File: config.mk
export PLATFORM = asap7
export DESIGN_NAME = cpu_lsu
export DESIGN_NICKNAME = d
export VERILOG_FILES = /design/src/rtl/cpu_pkg.sv /design/src/rtl/lsu_align.sv /design/src/rtl/cpu_lsu.sv
export SDC_FILE = /design/constraint.sdc
export NUM_CORES = 1
export LEC_CHECK = 0
export BUFFER_PORTS_ARGS = -buffer_cell BUFx2_ASAP7_75t_R
export CAP_MARGIN = 25
export CORE_MARGIN = 1
export CORE_UTILIZATION = 55
export CORNER = BC
export CTS_CLUSTER_SIZE = 28
export DETAILED_ROUTE_END_ITERATION = 12
export PLACE_DENSITY = 0.82
export SLEW_MARGIN = 10
export SYNTH_ARGS = -nofsm -noshare
export SYNTH_HDL_FRONTEND = slang
export SYNTH_SLANG_ARGS = --single-unit
File: constraint.sdc
# times in ps, capacitances in fF
create_clock -name aclk -period 230 [get_ports aclk]
set_clock_uncertainty 5 [all_clocks]
set_input_delay 23 -clock aclk [delete_from_list [all_inputs] [get_ports aclk]]
set_output_delay 23 -clock aclk [all_outputs]
set_load 1 [all_outputs]
File: src/rtl/cpu_pkg.sv
// Shared funct3 encodings, FSM state type and latched-request struct for the load/store unit.
package cpu_pkg;

    localparam logic [2:0] F3_B  = 3'b000;
    localparam logic [2:0] F3_H  = 3'b001;
    localparam logic [2:0] F3_W  = 3'b010;
    localparam logic [2:0] F3_BU = 3'b100;
    localparam logic [2:0] F3_HU = 3'b101;

    typedef enum logic [1:0] {
        IDLE   = 2'd0,
        ACCESS = 2'd1,
        WAIT   = 2'd2,
        RESP   = 2'd3
    } lsu_state_e;

    // addr keeps only the byte-lane offset; the word address goes straight to addr_data.
    typedef struct packed {
        logic        store;
        logic [2:0]  funct3;
        logic [1:0]  addr;
        logic [31:0] wdata;
    } lsu_req_t;

endpackage

File: src/rtl/lsu_align.sv
// Byte-lane steering: store write enables / replicated data and load extraction with extension.
module lsu_align
    import cpu_pkg::*;
(
    input  logic [2:0]  funct3,
    input  logic [1:0]  lane,
    input  logic [31:0] wdata,
    input  logic [31:0] rdata_raw,
    output logic [3:0]  we,
    output logic [31:0] wdata_rep,
    output logic [31:0] rdata_ext
);

    logic [7:0]  rbyte;
    logic [15:0] rhalf;

    always_comb begin
        rbyte     = rdata_raw[{lane, 3'b000} +: 8];
        rhalf     = lane[1] ? rdata_raw[31:16] : rdata_raw[15:0];
        we        = 4'b1111;
        wdata_rep = wdata;
        rdata_ext = rdata_raw;
        // Halfwords select on lane[1] only, so a stray lane[0] is silently ignored.
        case (funct3)
            F3_B: begin
                we        = 4'b0001 << lane;
                wdata_rep = {4{wdata[7:0]}};
                rdata_ext = {{24{rbyte[7]}}, rbyte};
            end
            F3_H: begin
                we        = lane[1] ? 4'b1100 : 4'b0011;
                wdata_rep = {2{wdata[15:0]}};
                rdata_ext = {{16{rhalf[15]}}, rhalf};
            end
            F3_BU:   rdata_ext = {24'b0, rbyte};
            F3_HU:   rdata_ext = {16'b0, rhalf};
            default: ;
        endcase
    end

endmodule

File: src/rtl/cpu_lsu.sv
// Load/store unit between the MEMORY stage and a synchronous 32-bit data RAM.
// Define LSU_MISALIGN_TRAP_EN to reject misaligned accesses instead of silently aligning them.
module cpu_lsu
    import cpu_pkg::*;
#(
    parameter int RD_LATENCY = 1,
    parameter int ADDR_W     = 32
) (
    input  logic              aclk,
    input  logic              aresetn,
    input  logic              req_valid,
    output logic              req_ready,
    input  logic              req_store,
    input  logic [2:0]        req_funct3,
    input  logic [ADDR_W-1:0] req_addr,
    input  logic [31:0]       req_wdata,
    output logic              rsp_valid,
    input  logic              rsp_ready,
    output logic [31:0]       rsp_rdata,
    output logic              rsp_err,
    output logic [ADDR_W-1:0] addr_data,
    output logic [31:0]       data_out_data,
    input  logic [31:0]       data_in_data,
    output logic              en_data,
    output logic [3:0]        we_data,
    output logic [1:0]        state_dbg
);

    // Handshakes: a transfer happens on a rising edge where valid && ready are both high;
    // valid and its payload stay stable until that edge, and ready never waits on valid.

    lsu_state_e  state;
    lsu_req_t    req_q;
    lsu_req_t    align_req;
    logic [2:0]  wait_cnt;
    logic        bad_op;
    logic        reject;
    logic [3:0]  be;
    logic [31:0] wrep;
    logic [31:0] rext;

    assign state_dbg = state;

    always_comb begin
        if (req_store)
            bad_op = (req_funct3 != F3_B) && (req_funct3 != F3_H) && (req_funct3 != F3_W);
        else
            bad_op = (req_funct3 == 3'b011) || (req_funct3[2:1] == 2'b11);
`ifdef LSU_MISALIGN_TRAP_EN
        reject = bad_op
               || ((req_funct3[1:0] == 2'b01) && req_addr[0])
               || ((req_funct3[1:0] == 2'b10) && (req_addr[1:0] != 2'b00));
`else
        reject = bad_op;
`endif
    end

    // Store lanes come from the live request in IDLE; load extraction uses the latched one.
    always_comb begin
        if (state == IDLE) begin
            align_req.store  = req_store;
            align_req.funct3 = req_funct3;
            align_req.addr   = req_addr[1:0];
            align_req.wdata  = req_wdata;
        end else begin
            align_req = req_q;
        end
    end

    lsu_align u_align (
        .funct3    (align_req.funct3),
        .lane      (align_req.addr),
        .wdata     (align_req.wdata),
        .rdata_raw (data_in_data),
        .we        (be),
        .wdata_rep (wrep),
        .rdata_ext (rext)
    );

    always_ff @(posedge aclk or negedge aresetn) begin
        if (!aresetn) begin
            state         <= IDLE;
            req_q         <= '0;
            wait_cnt      <= '0;
            req_ready     <= 1'b0;
            rsp_valid     <= 1'b0;
            rsp_rdata     <= '0;
            rsp_err       <= 1'b0;
            addr_data     <= '0;
            data_out_data <= '0;
            en_data       <= 1'b0;
            we_data       <= '0;
        end else begin
            case (state)
                IDLE: begin
                    req_ready <= 1'b1;
                    if (req_valid && req_ready) begin
                        req_ready <= 1'b0;
                        req_q     <= align_req;
                        if (reject) begin
                            rsp_valid <= 1'b1;
                            rsp_err   <= 1'b1;
                            rsp_rdata <= '0;
                            state     <= RESP;
                        end else begin
                            en_data       <= 1'b1;
                            addr_data     <= {req_addr[ADDR_W-1:2], 2'b00};
                            we_data       <= req_store ? be : 4'b0000;
                            data_out_data <= req_store ? wrep : 32'b0;
                            state         <= ACCESS;
                        end
                    end
                end
                ACCESS: begin
                    en_data       <= 1'b0;
                    we_data       <= '0;
                    addr_data     <= '0;
                    data_out_data <= '0;
                    if (req_q.store) begin
                        rsp_valid <= 1'b1;
                        rsp_err   <= 1'b0;
                        rsp_rdata <= '0;
                        state     <= RESP;
                    end else begin
                        wait_cnt <= 3'(RD_LATENCY - 1);
                        state    <= WAIT;
                    end
                end
                WAIT: begin
                    if (wait_cnt == 3'd0) begin
                        rsp_valid <= 1'b1;
                        rsp_err   <= 1'b0;
                        rsp_rdata <= rext;
                        state     <= RESP;
                    end else begin
                        wait_cnt <= wait_cnt - 3'd1;
                    end
                end
                RESP: begin
                    if (rsp_ready) begin
                        rsp_valid <= 1'b0;
                        rsp_err   <= 1'b0;
                        rsp_rdata <= '0;
                        req_ready <= 1'b1;
                        state     <= IDLE;
                    end
                end
                default: state <= IDLE;
            endcase
        end
    end

endmodule

==> reports/metrics.cfg, run 1 <==
[run_status]
outcome = finished, violations left
violations = negative setup slack

[routing]
highest_layer = M5
ant_nets = 0
wl_um = 3460
vias_per_cell = 7.27
wl_m4_um = 579
drt_iter0_drc = 283
vias = 11000
dr.pass1.iters = 4
dr_wl_m3_um = 1720
m2Wirelength_um = 985
post_drt_wl_per_cell_um = 2.29
drc = 0

[setup_path]
crit_fanout = 27
r2r_slack_ps = -7
cp.arrival_ps = 280
r2r_cells = 6
end_kind = flop
path_class = reg -> reg
path_cells = NAND2x2, BUFx12f, OR3x1, BUFx5, OR2x2, OA21x2
critPathRequiredTime_ps = 273
cp_num_buf_inv = 2
crit_path_max_incr_delay_ps = 58
worst-path-stages = 6
crit_path_start_kind = flop
crit_path_top_delay_cell = DFFASRHQNx1
path_delay_family = simple AND/OR/NAND/NOR gates

[timing]
maxSlewViolCount = 0
relSlewSlack = 0.672
tightest_slew_ps = 105
min_period_ps = 237
setup_violations = 42
finalHoldViolCount = 0
worst_slack_ps = -7.18
rsz0062_at_grt = true
fmax_ghz = 4.22
timing.final.crit_share = 1.03

[pwr]
ir_drop_v = 0.00896
switching_share = 0.385
power_frac_seq = 0.280
switching_power_uw = 2080
p_per_area_mw_per_mm2 = 33500
finalPower_uw = 5410
intPower_uw = 3330
p_leak_uw = 0.0835
clock_power_share = 0.170
comb_power_share = 0.550

[worst_hold_path]
whs_path_depth = 4
hp-class = in -> reg

[global_routing]
grt_pass1_wl_um = 5150
grt_overflow = 0
grt_usage = 0.153
grt_start_max_net_pins = 68
grt_pass1_vias = 9866

[synth]
synth.yosys.seq_area_share = 0.492
synthesis.instances = 776
synth_cell_types = 33
synthTopCellsByCount = 145 x DFFASRHQNx1, 120 x INVx1, 84 x AO32x1, 58 x AO21x1, 51 x BUFx2
netlist_area_sq_um = 112
syn_area_per_cell_sq_um = 0.144
synth_top_area_share = 0.492
synthArstFlopShare = 1.00
yosys_register_bits = 145
synth_ff_type = DFFASRHQNx1
synth_most_common_cell = DFFASRHQNx1
synth_warnings = 1
synth_top_area_cell = DFFASRHQNx1
yosys-top-cells-area = DFFASRHQNx1 49%, AO32x1 8.8%, INVx1 4.7%, AO21x1 4.5%, OA21x2 4.1%

[place]
dp_hpwl_um = 2120
place_ws_ps = 2.12
port_buffers = 207
routabilityCongestion = 0.602

[clock_network]
clk_pin_slew_ps = 13
h-tree-depth = 4
clock_tree.buffer_depth = 2
cts_tree = built
insertion_delay_ps = 64
cts_sinks = 145
cts_buffers = 17
clock-root-buffer = BUFx4

[layout]
synthToLayoutAreaGrowth_pct = 44.8
final_layout_size_suffix_gt1_frac = 0.466
nFillCells = 777
nets = 1500
diodes = 0

[floorplanning]
die_x_um = 16.3
initial_core_util = 0.560
die_y_um = 16.3
rows = 52
coreArea_sq_um = 199
dieArea_sq_um = 264
ios = 210

[job]
maxCapViolCount = 0

power groups by stage:
stage,sequential [uW],combinational (uW),clock [uW]
2_1_floorplan,1500,2020,0
6_report,1510,2980,921
3_5_place_dp,1520,2620,0
5_1_grt,1530,3060,948
4_1_cts,1500,2780,920
3_3_place_gp,1510,2590,0
cell usage in the layout, fill, tap and decap left out, types with 5 or more instances in the layout:
| master | synthesis | routed |
|---|---|---|
| BUFx2 | 51 | 461 |
| DFFASRHQNx1 | 145 | 145 |
| TIEHIx1 | 1 | 145 |
| INVx1 | 120 | 120 |
| AO32x1 | 84 | 84 |
| AO21x1 | 58 | 58 |
| NOR2x1 | 48 | 48 |
| OA21x2 | 45 | 45 |
| NAND2x1 | 39 | 37 |
| BUFx3 | 5 | 32 |
| OR2x2 | 30 | 30 |
| AND3x1 | 30 | 28 |
| AO221x1 | 24 | 24 |
| OR4x1 | 21 | 21 |
| BUFx10 | 0 | 17 |
| BUFx6f | 4 | 17 |
| AOI21x1 | 14 | 14 |
| AND2x2 | 12 | 12 |
| OR3x1 | 10 | 10 |
| AO222x2 | 8 | 8 |
| OAI21x1 | 7 | 7 |
| OA211x2 | 4 | 5 |
registers in the layout, summed over array words and instances, names as in the netlist:
signal,count
req_ready,1
rsp_rdata,32
state_dbg,2
we_data,4
data_out_data,32
req_q,38
rsp_err,1
addr_data,30
wait_cnt,3
en_data,1
rsp_valid,1
worst paths after layout:
path / endpoint / from
setup / recovery: req_q[14] / state_dbg[1]
setup reg to reg: req_q[14] / state_dbg[1]
min in group asynchronous: rsp_rdata[18] / aresetn
max in group asynchronous: req_q[15] / aresetn
hold reg to reg: wait_cnt[1] / wait_cnt[2]
hold / removal: rsp_rdata[7] / data_in_data[7]
area by class of cell:
cell class	count	area [sq um]	share of cell area
Clock buffer	21	4.08	0.0252
Clock inverter	10	1.09	0.00676
Inverter	120	5.25	0.0325
Multi-Input combinational cell	450	47.0	0.290
Sequential cell	145	55.0	0.340
Tap cell	104	3.03	0.0188
Tie cell	147	6.43	0.0398
Timing Repair Buffer	515	39.9	0.247
through the flow:
step | utilization | std cells | cell area (sq um) | TNS [ps] | hold slack [ps]
after global placement | 0.681 | 1213 | 136 | 0 | 27.6
after global routing | 0.811 | 1512 | 162 | -128 | -0.154
after CTS | 0.799 | 1495 | 159 | -31.6 | -3.53
after detailed placement | 0.681 | 1213 | 136 | 0 | 27.7
final | 0.811 | 1512 | 162 | -68.2 | 2.81
after floorplan | - | 921 | 118 | 0 | 1.10
worst reg2reg max path, stage by stage (launching register included):
cell,delay [ps]
DFFASRHQNx1,58
NAND2x2,31
BUFx12f,23
OR3x1,32
BUFx5,28
OR2x2,28
OA21x2,15
layer usage:
layer,up-vias,global-route usage
M7,-,0
M3,1293,0.311
M2,5682,0.340
M4,177,0.0443
M5,0,0.0562
M6,0,0
M1,3847,-
cell families (layout without fill, tap and decap cells):
group           count (synthesis)  in the layout  share of synthesized area
flops                         145            145                      0.492
other cells                     2            147                   0.000783
simple gates                  196            197                      0.159
buf+inv                       181            666                     0.0904
compound gates                252            253                      0.258
what timing repair did:
action,4_1_cts,5_1_grt
endpoints found under the hold margin,140,4
endpoints found under the setup margin,31,84
setup buffers,0,10
pin swaps,1,3
gates resized for setup,1,21
gates cloned,1,3
hold buffers,250,4
No activity file was read; power rests on OpenSTA's default activity.
==> inputs of run 2 (changes only) <==
- CORE_ASPECT_RATIO: not set -> 0.5
==> run 2 against run 1 <==
Setup slack worse by 1.8 ps; wire length rose by 1.5%; critical path depth up 2; sequential share of layout area down 0.19 points; first-iteration DRC count up 49%; the run still ends with negative setup slack unresolved; sequential cell count unchanged; core utilization fell by 0.054 points.
==> reports/metrics.cfg, run 2 (same netlist as run 1, synthesis figures left out) <==
[worst_hold_path]
hp-class = in -> reg  ; unchanged
whs_path_depth = 4  ; unchanged
hold_path_startpoint = req_wdata[19]  ; was data_in_data[7]
worstHoldEndpoint = data_out_data[19]  ; was rsp_rdata[7]

[routing]
dr_wl_m3_um = 1860  ; was 1720 um
ant_nets = 0  ; unchanged
wl_um = 3510  ; was 3460 um
drc = 0  ; unchanged
vias = 11100  ; was 11000
post_drt_wl_per_cell_um = 2.35  ; was 2.29 um
m2Wirelength_um = 945  ; was 985 um
dr.pass1.iters = 4  ; unchanged
vias_per_cell = 7.42  ; was 7.27
drt_iter0_drc = 423  ; was 283
wl_m4_um = 531  ; was 579 um

[setup_path]
r2r_slack_ps = -9  ; was -7 ps
crit_fanout = 55  ; was 27
end_kind = flop  ; unchanged
reg2reg_from = state_dbg[0]  ; was state_dbg[1]
cp.arrival_ps = 283  ; was 280 ps
path_delay_family = buffers and inverters  ; was simple AND/OR/NAND/NOR gates
r2r_cells = 8  ; was 6
cp_num_buf_inv = 6  ; was 2
crit_path_start_kind = flop  ; unchanged
crit_path_max_incr_delay_ps = 49  ; was 58 ps
crit_top_cell = BUFx3
path_class = reg -> reg  ; unchanged
path_cells = BUFx3, BUFx3, INVx3, BUFx6f, OAI21x1, BUFx10, AO32x1, BUFx2  ; was NAND2x2, BUFx12f, OR3x1, BUFx5, OR2x2, OA21x2
critPathRequiredTime_ps = 274  ; was 273 ps
reg2reg_to = addr_data[5]  ; was req_q[14]
crit_path_top_delay_cell = DFFASRHQNx1  ; unchanged
worst-path-stages = 8  ; was 6

[global_routing]
grt_pass1_wl_um = 5200  ; was 5150 um
grt_start_max_net_pins = 71  ; was 68
grt_usage = 0.153  ; about the same
grt_overflow = 0  ; unchanged
grt_pass1_vias = 10200  ; was 9866

[run_status]
outcome = finished, violations left  ; unchanged
violations = negative setup slack  ; unchanged

[timing]
fmax_ghz = 4.19  ; was 4.22 GHz
worst_slack_ps = -8.93  ; was -7.18 ps
tightest_slew_ps = 146  ; was 105 ps
relSlewSlack = 0.544  ; was 0.672
maxSlewViolCount = 0  ; unchanged
min_period_ps = 239  ; was 237 ps
finalHoldViolCount = 0  ; unchanged
setup_tns_ps = -49.6  ; was -68.2 ps
timing.final.crit_share = 1.04  ; was 1.03
setup_violations = 17  ; was 42
rsz0062_at_grt = true  ; unchanged

[floorplanning]
initial_core_util = 0.557  ; was 0.560
coreArea_sq_um = 201  ; was 199 sq um
die_x_um = 22.2  ; was 16.3 um
die_y_um = 12.1  ; was 16.3 um
ios = 210  ; unchanged
dieArea_sq_um = 268  ; was 264 sq um
rows = 37  ; was 52

[layout]
layout.cells.most_common = BUFx2  ; unchanged
synthToLayoutAreaGrowth_pct = 45.6  ; was 44.8%
layout_common_cells = 465 x BUFx2, 145 x DFFASRHQNx1, 145 x TIEHIx1  ; was 461 x BUFx2, 145 x DFFASRHQNx1, 145 x TIEHIx1
final_layout_size_suffix_gt1_frac = 0.476  ; was 0.466
diodes = 0  ; unchanged
largest_reg_flops = 38  ; unchanged
nFillCells = 837  ; was 777
nets = 1510  ; was 1500
top_register = req_q  ; unchanged
top_regs = req_q (38), data_out_data (32), rsp_rdata (32)  ; unchanged

[clock_network]
insertion_delay_ps = 64  ; about the same
clock-root-buffer = BUFx4  ; unchanged
clk_pin_slew_ps = 13  ; about the same
clock_tree.buffer_depth = 2  ; unchanged
cts_buffers = 17  ; unchanged
h-tree-depth = 4  ; unchanged
cts_tree = built  ; unchanged
cts_sinks = 145  ; unchanged

[place]
port_buffers = 207  ; unchanged
routabilityCongestion = 0.581  ; was 0.602
place_ws_ps = 2.15  ; was 2.12 ps
dp_hpwl_um = 2150  ; was 2120 um

[pwr]
p_per_area_mw_per_mm2 = 34100  ; was 33500 mW/mm^2
p_leak_uw = 0.0861  ; was 0.0835 uW
ir_drop_v = 0.0143  ; was 0.00896 V
finalPower_uw = 5550  ; was 5410 uW

[job]
maxCapViolCount = 0  ; unchanged

[run 2: cell type report]
cell class,instances,area (sq um),share of cell area
clock buffers,24,4.56,0.0281
clock inverters,7,0.554,0.00341
inverters,120,5.28,0.0325
multi-input cells,448,47.2,0.290
flip-flops and latches,145,55.0,0.338
well taps,74,2.16,0.0133
tie cells,147,6.43,0.0395
repair buffers,527,41.5,0.255
[run 2: power by group]
part | internal (uW) | switching, uW | total (uW)
combinational | 1580 | 1480 | 3060
clock | 564 | 393 | 958
sequential | 1310 | 214 | 1520
[run 2: per-layer routing]
metal,up-vias,global-route usage,share of wire
M6,0,0,0.00086
M4,215,0.0442,0.15
M1,3863,-,-
M5,4,0.0485,0.048
M2,5754,0.320,0.27
M3,1231,0.337,0.53
M7,-,0,0
[run 2: repair_timing]
item,CTS,global route
hold buffers,245,16
pin swaps,0,10
setup buffers,2,9
hold endpoints to repair,161,16
setup endpoints to repair,1,93
gates cloned,0,2
resized for setup,0,26
[run 2: worst register-to-register path, stage delays in order (launching register included)]
cell and delay (ps):
DFFASRHQNx1 49, BUFx3 19, BUFx3 22, INVx3 9, BUFx6f 15, OAI21x1 13
BUFx10 21, AO32x1 57, BUFx2 15
[run 2: worst max-delay path by stage]
stage                     slack [ps]                end    startpoint
after floorplan                   11  data_out_data[23]  state_dbg[0]
after global placement             6      rsp_rdata[14]  state_dbg[0]
after detailed placement           2       rsp_rdata[9]  state_dbg[0]
after CTS                        0.3       rsp_rdata[9]  state_dbg[1]
after global routing              -3       rsp_rdata[0]  state_dbg[0]
final                             -9       addr_data[5]  state_dbg[0]
[run 2: metrics by stage]
stage / hold WS, ps / utilization / cell area (sq um) / instances
6_report: 0.621 / 0.810 / 163 / 1492
5_1_grt: 0.0775 / 0.810 / 163 / 1492
4_1_cts: -6.51 / 0.793 / 159 / 1466
3_5_place_dp: 34.4 / 0.678 / 136 / 1188
3_3_place_gp: 34.1 / 0.678 / 136 / 1188
2_1_floorplan: 1.10 / - / 118 / 921
==> inputs of run 3 (changes only) <==
- BUFFER_PORTS_ARGS: -buffer_cell BUFx2_ASAP7_75t_R -> -buffer_cell BUFx4_ASAP7_75t_R
==> run 3 against run 2 <==
The flow still finishes with violations (negative setup slack); via count down 2.5%; fmax is 2.2% higher; sequential share of layout area decreased by 0.37 points; final cell count fell by 2.4%; register-to-register slack gained 5 ps; non-clock buffer count decreased by 38; critical path depth fell by 1; combinational power increased by 2%; largest cell class unchanged; die area unchanged; setup slack better by 5.2 ps.
==> reports/metrics.cfg, run 3 (same netlist as run 1, synthesis figures left out) <==
[timing]
tightest_slew_ps = 102  ; was 146 ps
timing.final.crit_share = 1.02  ; was 1.04
min_period_ps = 234  ; was 239 ps
worst_slack_ps = -3.75  ; was -8.93 ps
maxSlewViolCount = 0  ; unchanged
setup_tns_ps = -12.1  ; was -49.6 ps
fmax_ghz = 4.28  ; was 4.19 GHz
setup_violations = 6  ; was 17
rsz0062_at_grt = true  ; unchanged
finalHoldViolCount = 0  ; unchanged
relSlewSlack = 0.683  ; was 0.544

[clock_network]
cts_sinks = 145  ; unchanged
h-tree-depth = 4  ; unchanged
insertion_delay_ps = 65  ; was 64 ps
cts_buffers = 17  ; unchanged
clock-root-buffer = BUFx4  ; unchanged
cts_tree = built  ; unchanged
clk_pin_slew_ps = 13  ; about the same
clock_tree.buffer_depth = 2  ; unchanged

[place]
routabilityCongestion = 0.586  ; was 0.581
placed_area_sq_um = 141  ; was 136 sq um
place_ws_ps = 1.99  ; was 2.15 ps
port_buffers = 207  ; unchanged
dp_hpwl_um = 2160  ; was 2150 um

[floorplanning]
initial_core_util = 0.557  ; unchanged
ios = 210  ; unchanged
die_x_um = 22.2  ; unchanged
dieArea_sq_um = 268  ; unchanged
die_y_um = 12.1  ; unchanged
coreArea_sq_um = 201  ; unchanged
rows = 37  ; unchanged

[setup_path]
critPathRequiredTime_ps = 282  ; was 274 ps
end_kind = flop  ; unchanged
r2r_slack_ps = -4  ; was -9 ps
r2r_cells = 7  ; was 8
crit_start = state_dbg[1]  ; was state_dbg[0]
reg2reg_to = rsp_rdata[12]  ; was addr_data[5]
crit_path_start_kind = flop  ; unchanged
reg2reg_from = state_dbg[1]  ; was state_dbg[0]
crit_fanout = 7  ; was 55
path_class = reg -> reg  ; unchanged
cp.arrival_ps = 285  ; was 283 ps

[routing]
drt_iter0_drc = 307  ; was 423
ant_nets = 0  ; unchanged
wl_um = 3400  ; was 3510 um
vias = 10800  ; was 11100
dr.pass1.iters = 4  ; unchanged
drc = 0  ; unchanged
vias_per_cell = 7.41  ; was 7.42
post_drt_wl_per_cell_um = 2.34  ; was 2.35 um

[layout]
utilization = 0.819  ; was 0.810
top_regs = req_q (38), data_out_data (32), rsp_rdata (32)  ; unchanged
layout.cells.most_common = BUFx2  ; unchanged
diodes = 0  ; unchanged
synthToLayoutAreaGrowth_pct = 47.2  ; was 45.6%
largest_reg_flops = 38  ; unchanged
top_register = req_q  ; unchanged
nets = 1473  ; was 1510
final_layout_size_suffix_gt1_frac = 0.457  ; was 0.476
layout_common_cells = 230 x BUFx2, 208 x BUFx4, 145 x DFFASRHQNx1, 145 x TIEHIx1, 120 x INVx1  ; was 465 x BUFx2, 145 x DFFASRHQNx1, 145 x TIEHIx1
final_area_sq_um = 164  ; was 163 sq um

[pwr]
p_per_area_mw_per_mm2 = 34300  ; was 34100 mW/mm^2
ir_drop_v = 0.0128  ; was 0.0143 V
p_leak_uw = 0.0893  ; was 0.0861 uW

[global_routing]
grt_use_m2 = 0.320  ; about the same
grt_usage = 0.151  ; was 0.153
grt-busiest-layer = M3  ; unchanged
grt_overflow = 0  ; unchanged
m4_usage = 0.0400  ; was 0.0442
grt_pass1_wl_um = 5170  ; was 5200 um
grt_start_max_net_pins = 57  ; was 71
grt_pass1_vias = 10100  ; was 10200
grtUsagem3 = 0.338  ; was 0.337

[run_status]
violations = negative setup slack  ; unchanged
outcome = finished, violations left  ; unchanged

[worst_hold_path]
hp-class = in -> async  ; was in -> reg

[job]
maxCapViolCount = 0  ; unchanged

-- run 3: cell count changes in the layout (fill, tap and decap cells not counted), moves of 2 or more --
cell | before | now
BUFx10 | 18 | 16
BUFx12f | 2 | 0
BUFx2 | 465 | 230
BUFx3 | 41 | 38
BUFx4 | 2 | 208
BUFx4f | 0 | 2
BUFx6f | 16 | 14
NOR2x1 | 40 | 48
NOR2x2 | 8 | 0
-- run 3: metrics by stage --
| step | cells | total power (uW) | hold WS [ps] |
|---|---|---|---|
| 2_1_floorplan | 921 | 3520 | 1.10 |
| 3_3_place_gp | 1188 | 4260 | 26.7 |
| 3_5_place_dp | 1188 | 4300 | 26.6 |
| 4_1_cts | 1446 | 5500 | 0.0180 |
| 5_1_grt | 1456 | 5780 | 0.0505 |
| 6_report | 1456 | 5640 | 0.495 |
-- run 3: how the worst max path moves through the flow --
stage / end / slack, ps / depth (start not counted)
2_1_floorplan: data_out_data[23] / 11 / 7
3_3_place_gp: rsp_rdata[10] / 9 / 7
3_5_place_dp: rsp_rdata[12] / 2 / 7
4_1_cts: rsp_rdata[12] / -1 / 7
5_1_grt: rsp_rdata[12] / -6 / 7
6_report: rsp_rdata[12] / -4 / 7
-- run 3: cell type report --
| class | count | area [sq um] |
|---|---|---|
| Fill cell | 819 | 36.2 |
| Clock buffer | 26 | 4.97 |
| Multi-Input combinational cell | 449 | 46.8 |
| Timing Repair Buffer | 489 | 43.3 |
| Sequential cell | 145 | 55.0 |
| Inverter | 120 | 5.25 |
| Clock inverter | 6 | 0.467 |
| Tap cell | 74 | 2.16 |
| Tie cell | 147 | 6.43 |
-- run 3: critical path, cell delays in order (launching register included) --
cell and delay (ps):
DFFASRHQNx1 62, BUFx6f 25, AO21x2 23, AND3x1 16, BUFx3 15, OA221x2 30, OR4x1 28, AO32x1 22
-- run 3: report_power, final --
| part | total [uW] | switching [uW] | internal [uW] |
|---|---|---|---|
| Clock | 1010 | 396 | 609 |
| Combinational | 3120 | 1450 | 1670 |
| Sequential | 1520 | 205 | 1310 |
-- run 3: layer usage --
layer  up-vias  part of all wire  routed length (um)
M1        3793                 -                   -
M2        5676              0.27                 934
M4         200              0.15                 500
M3        1117              0.54                1820
M5           5             0.042                 143
M7           -                 0                   0
M6           0           0.00059                   2
-- run 3: repair_timing --
item	in CTS	in global routing
resized for setup	0	11
hold buffers	226	2
hold endpoints to repair	156	2
endpoints found under the setup margin	3	68
cloned	0	1
setup buffers	0	7
pin swaps	0	6
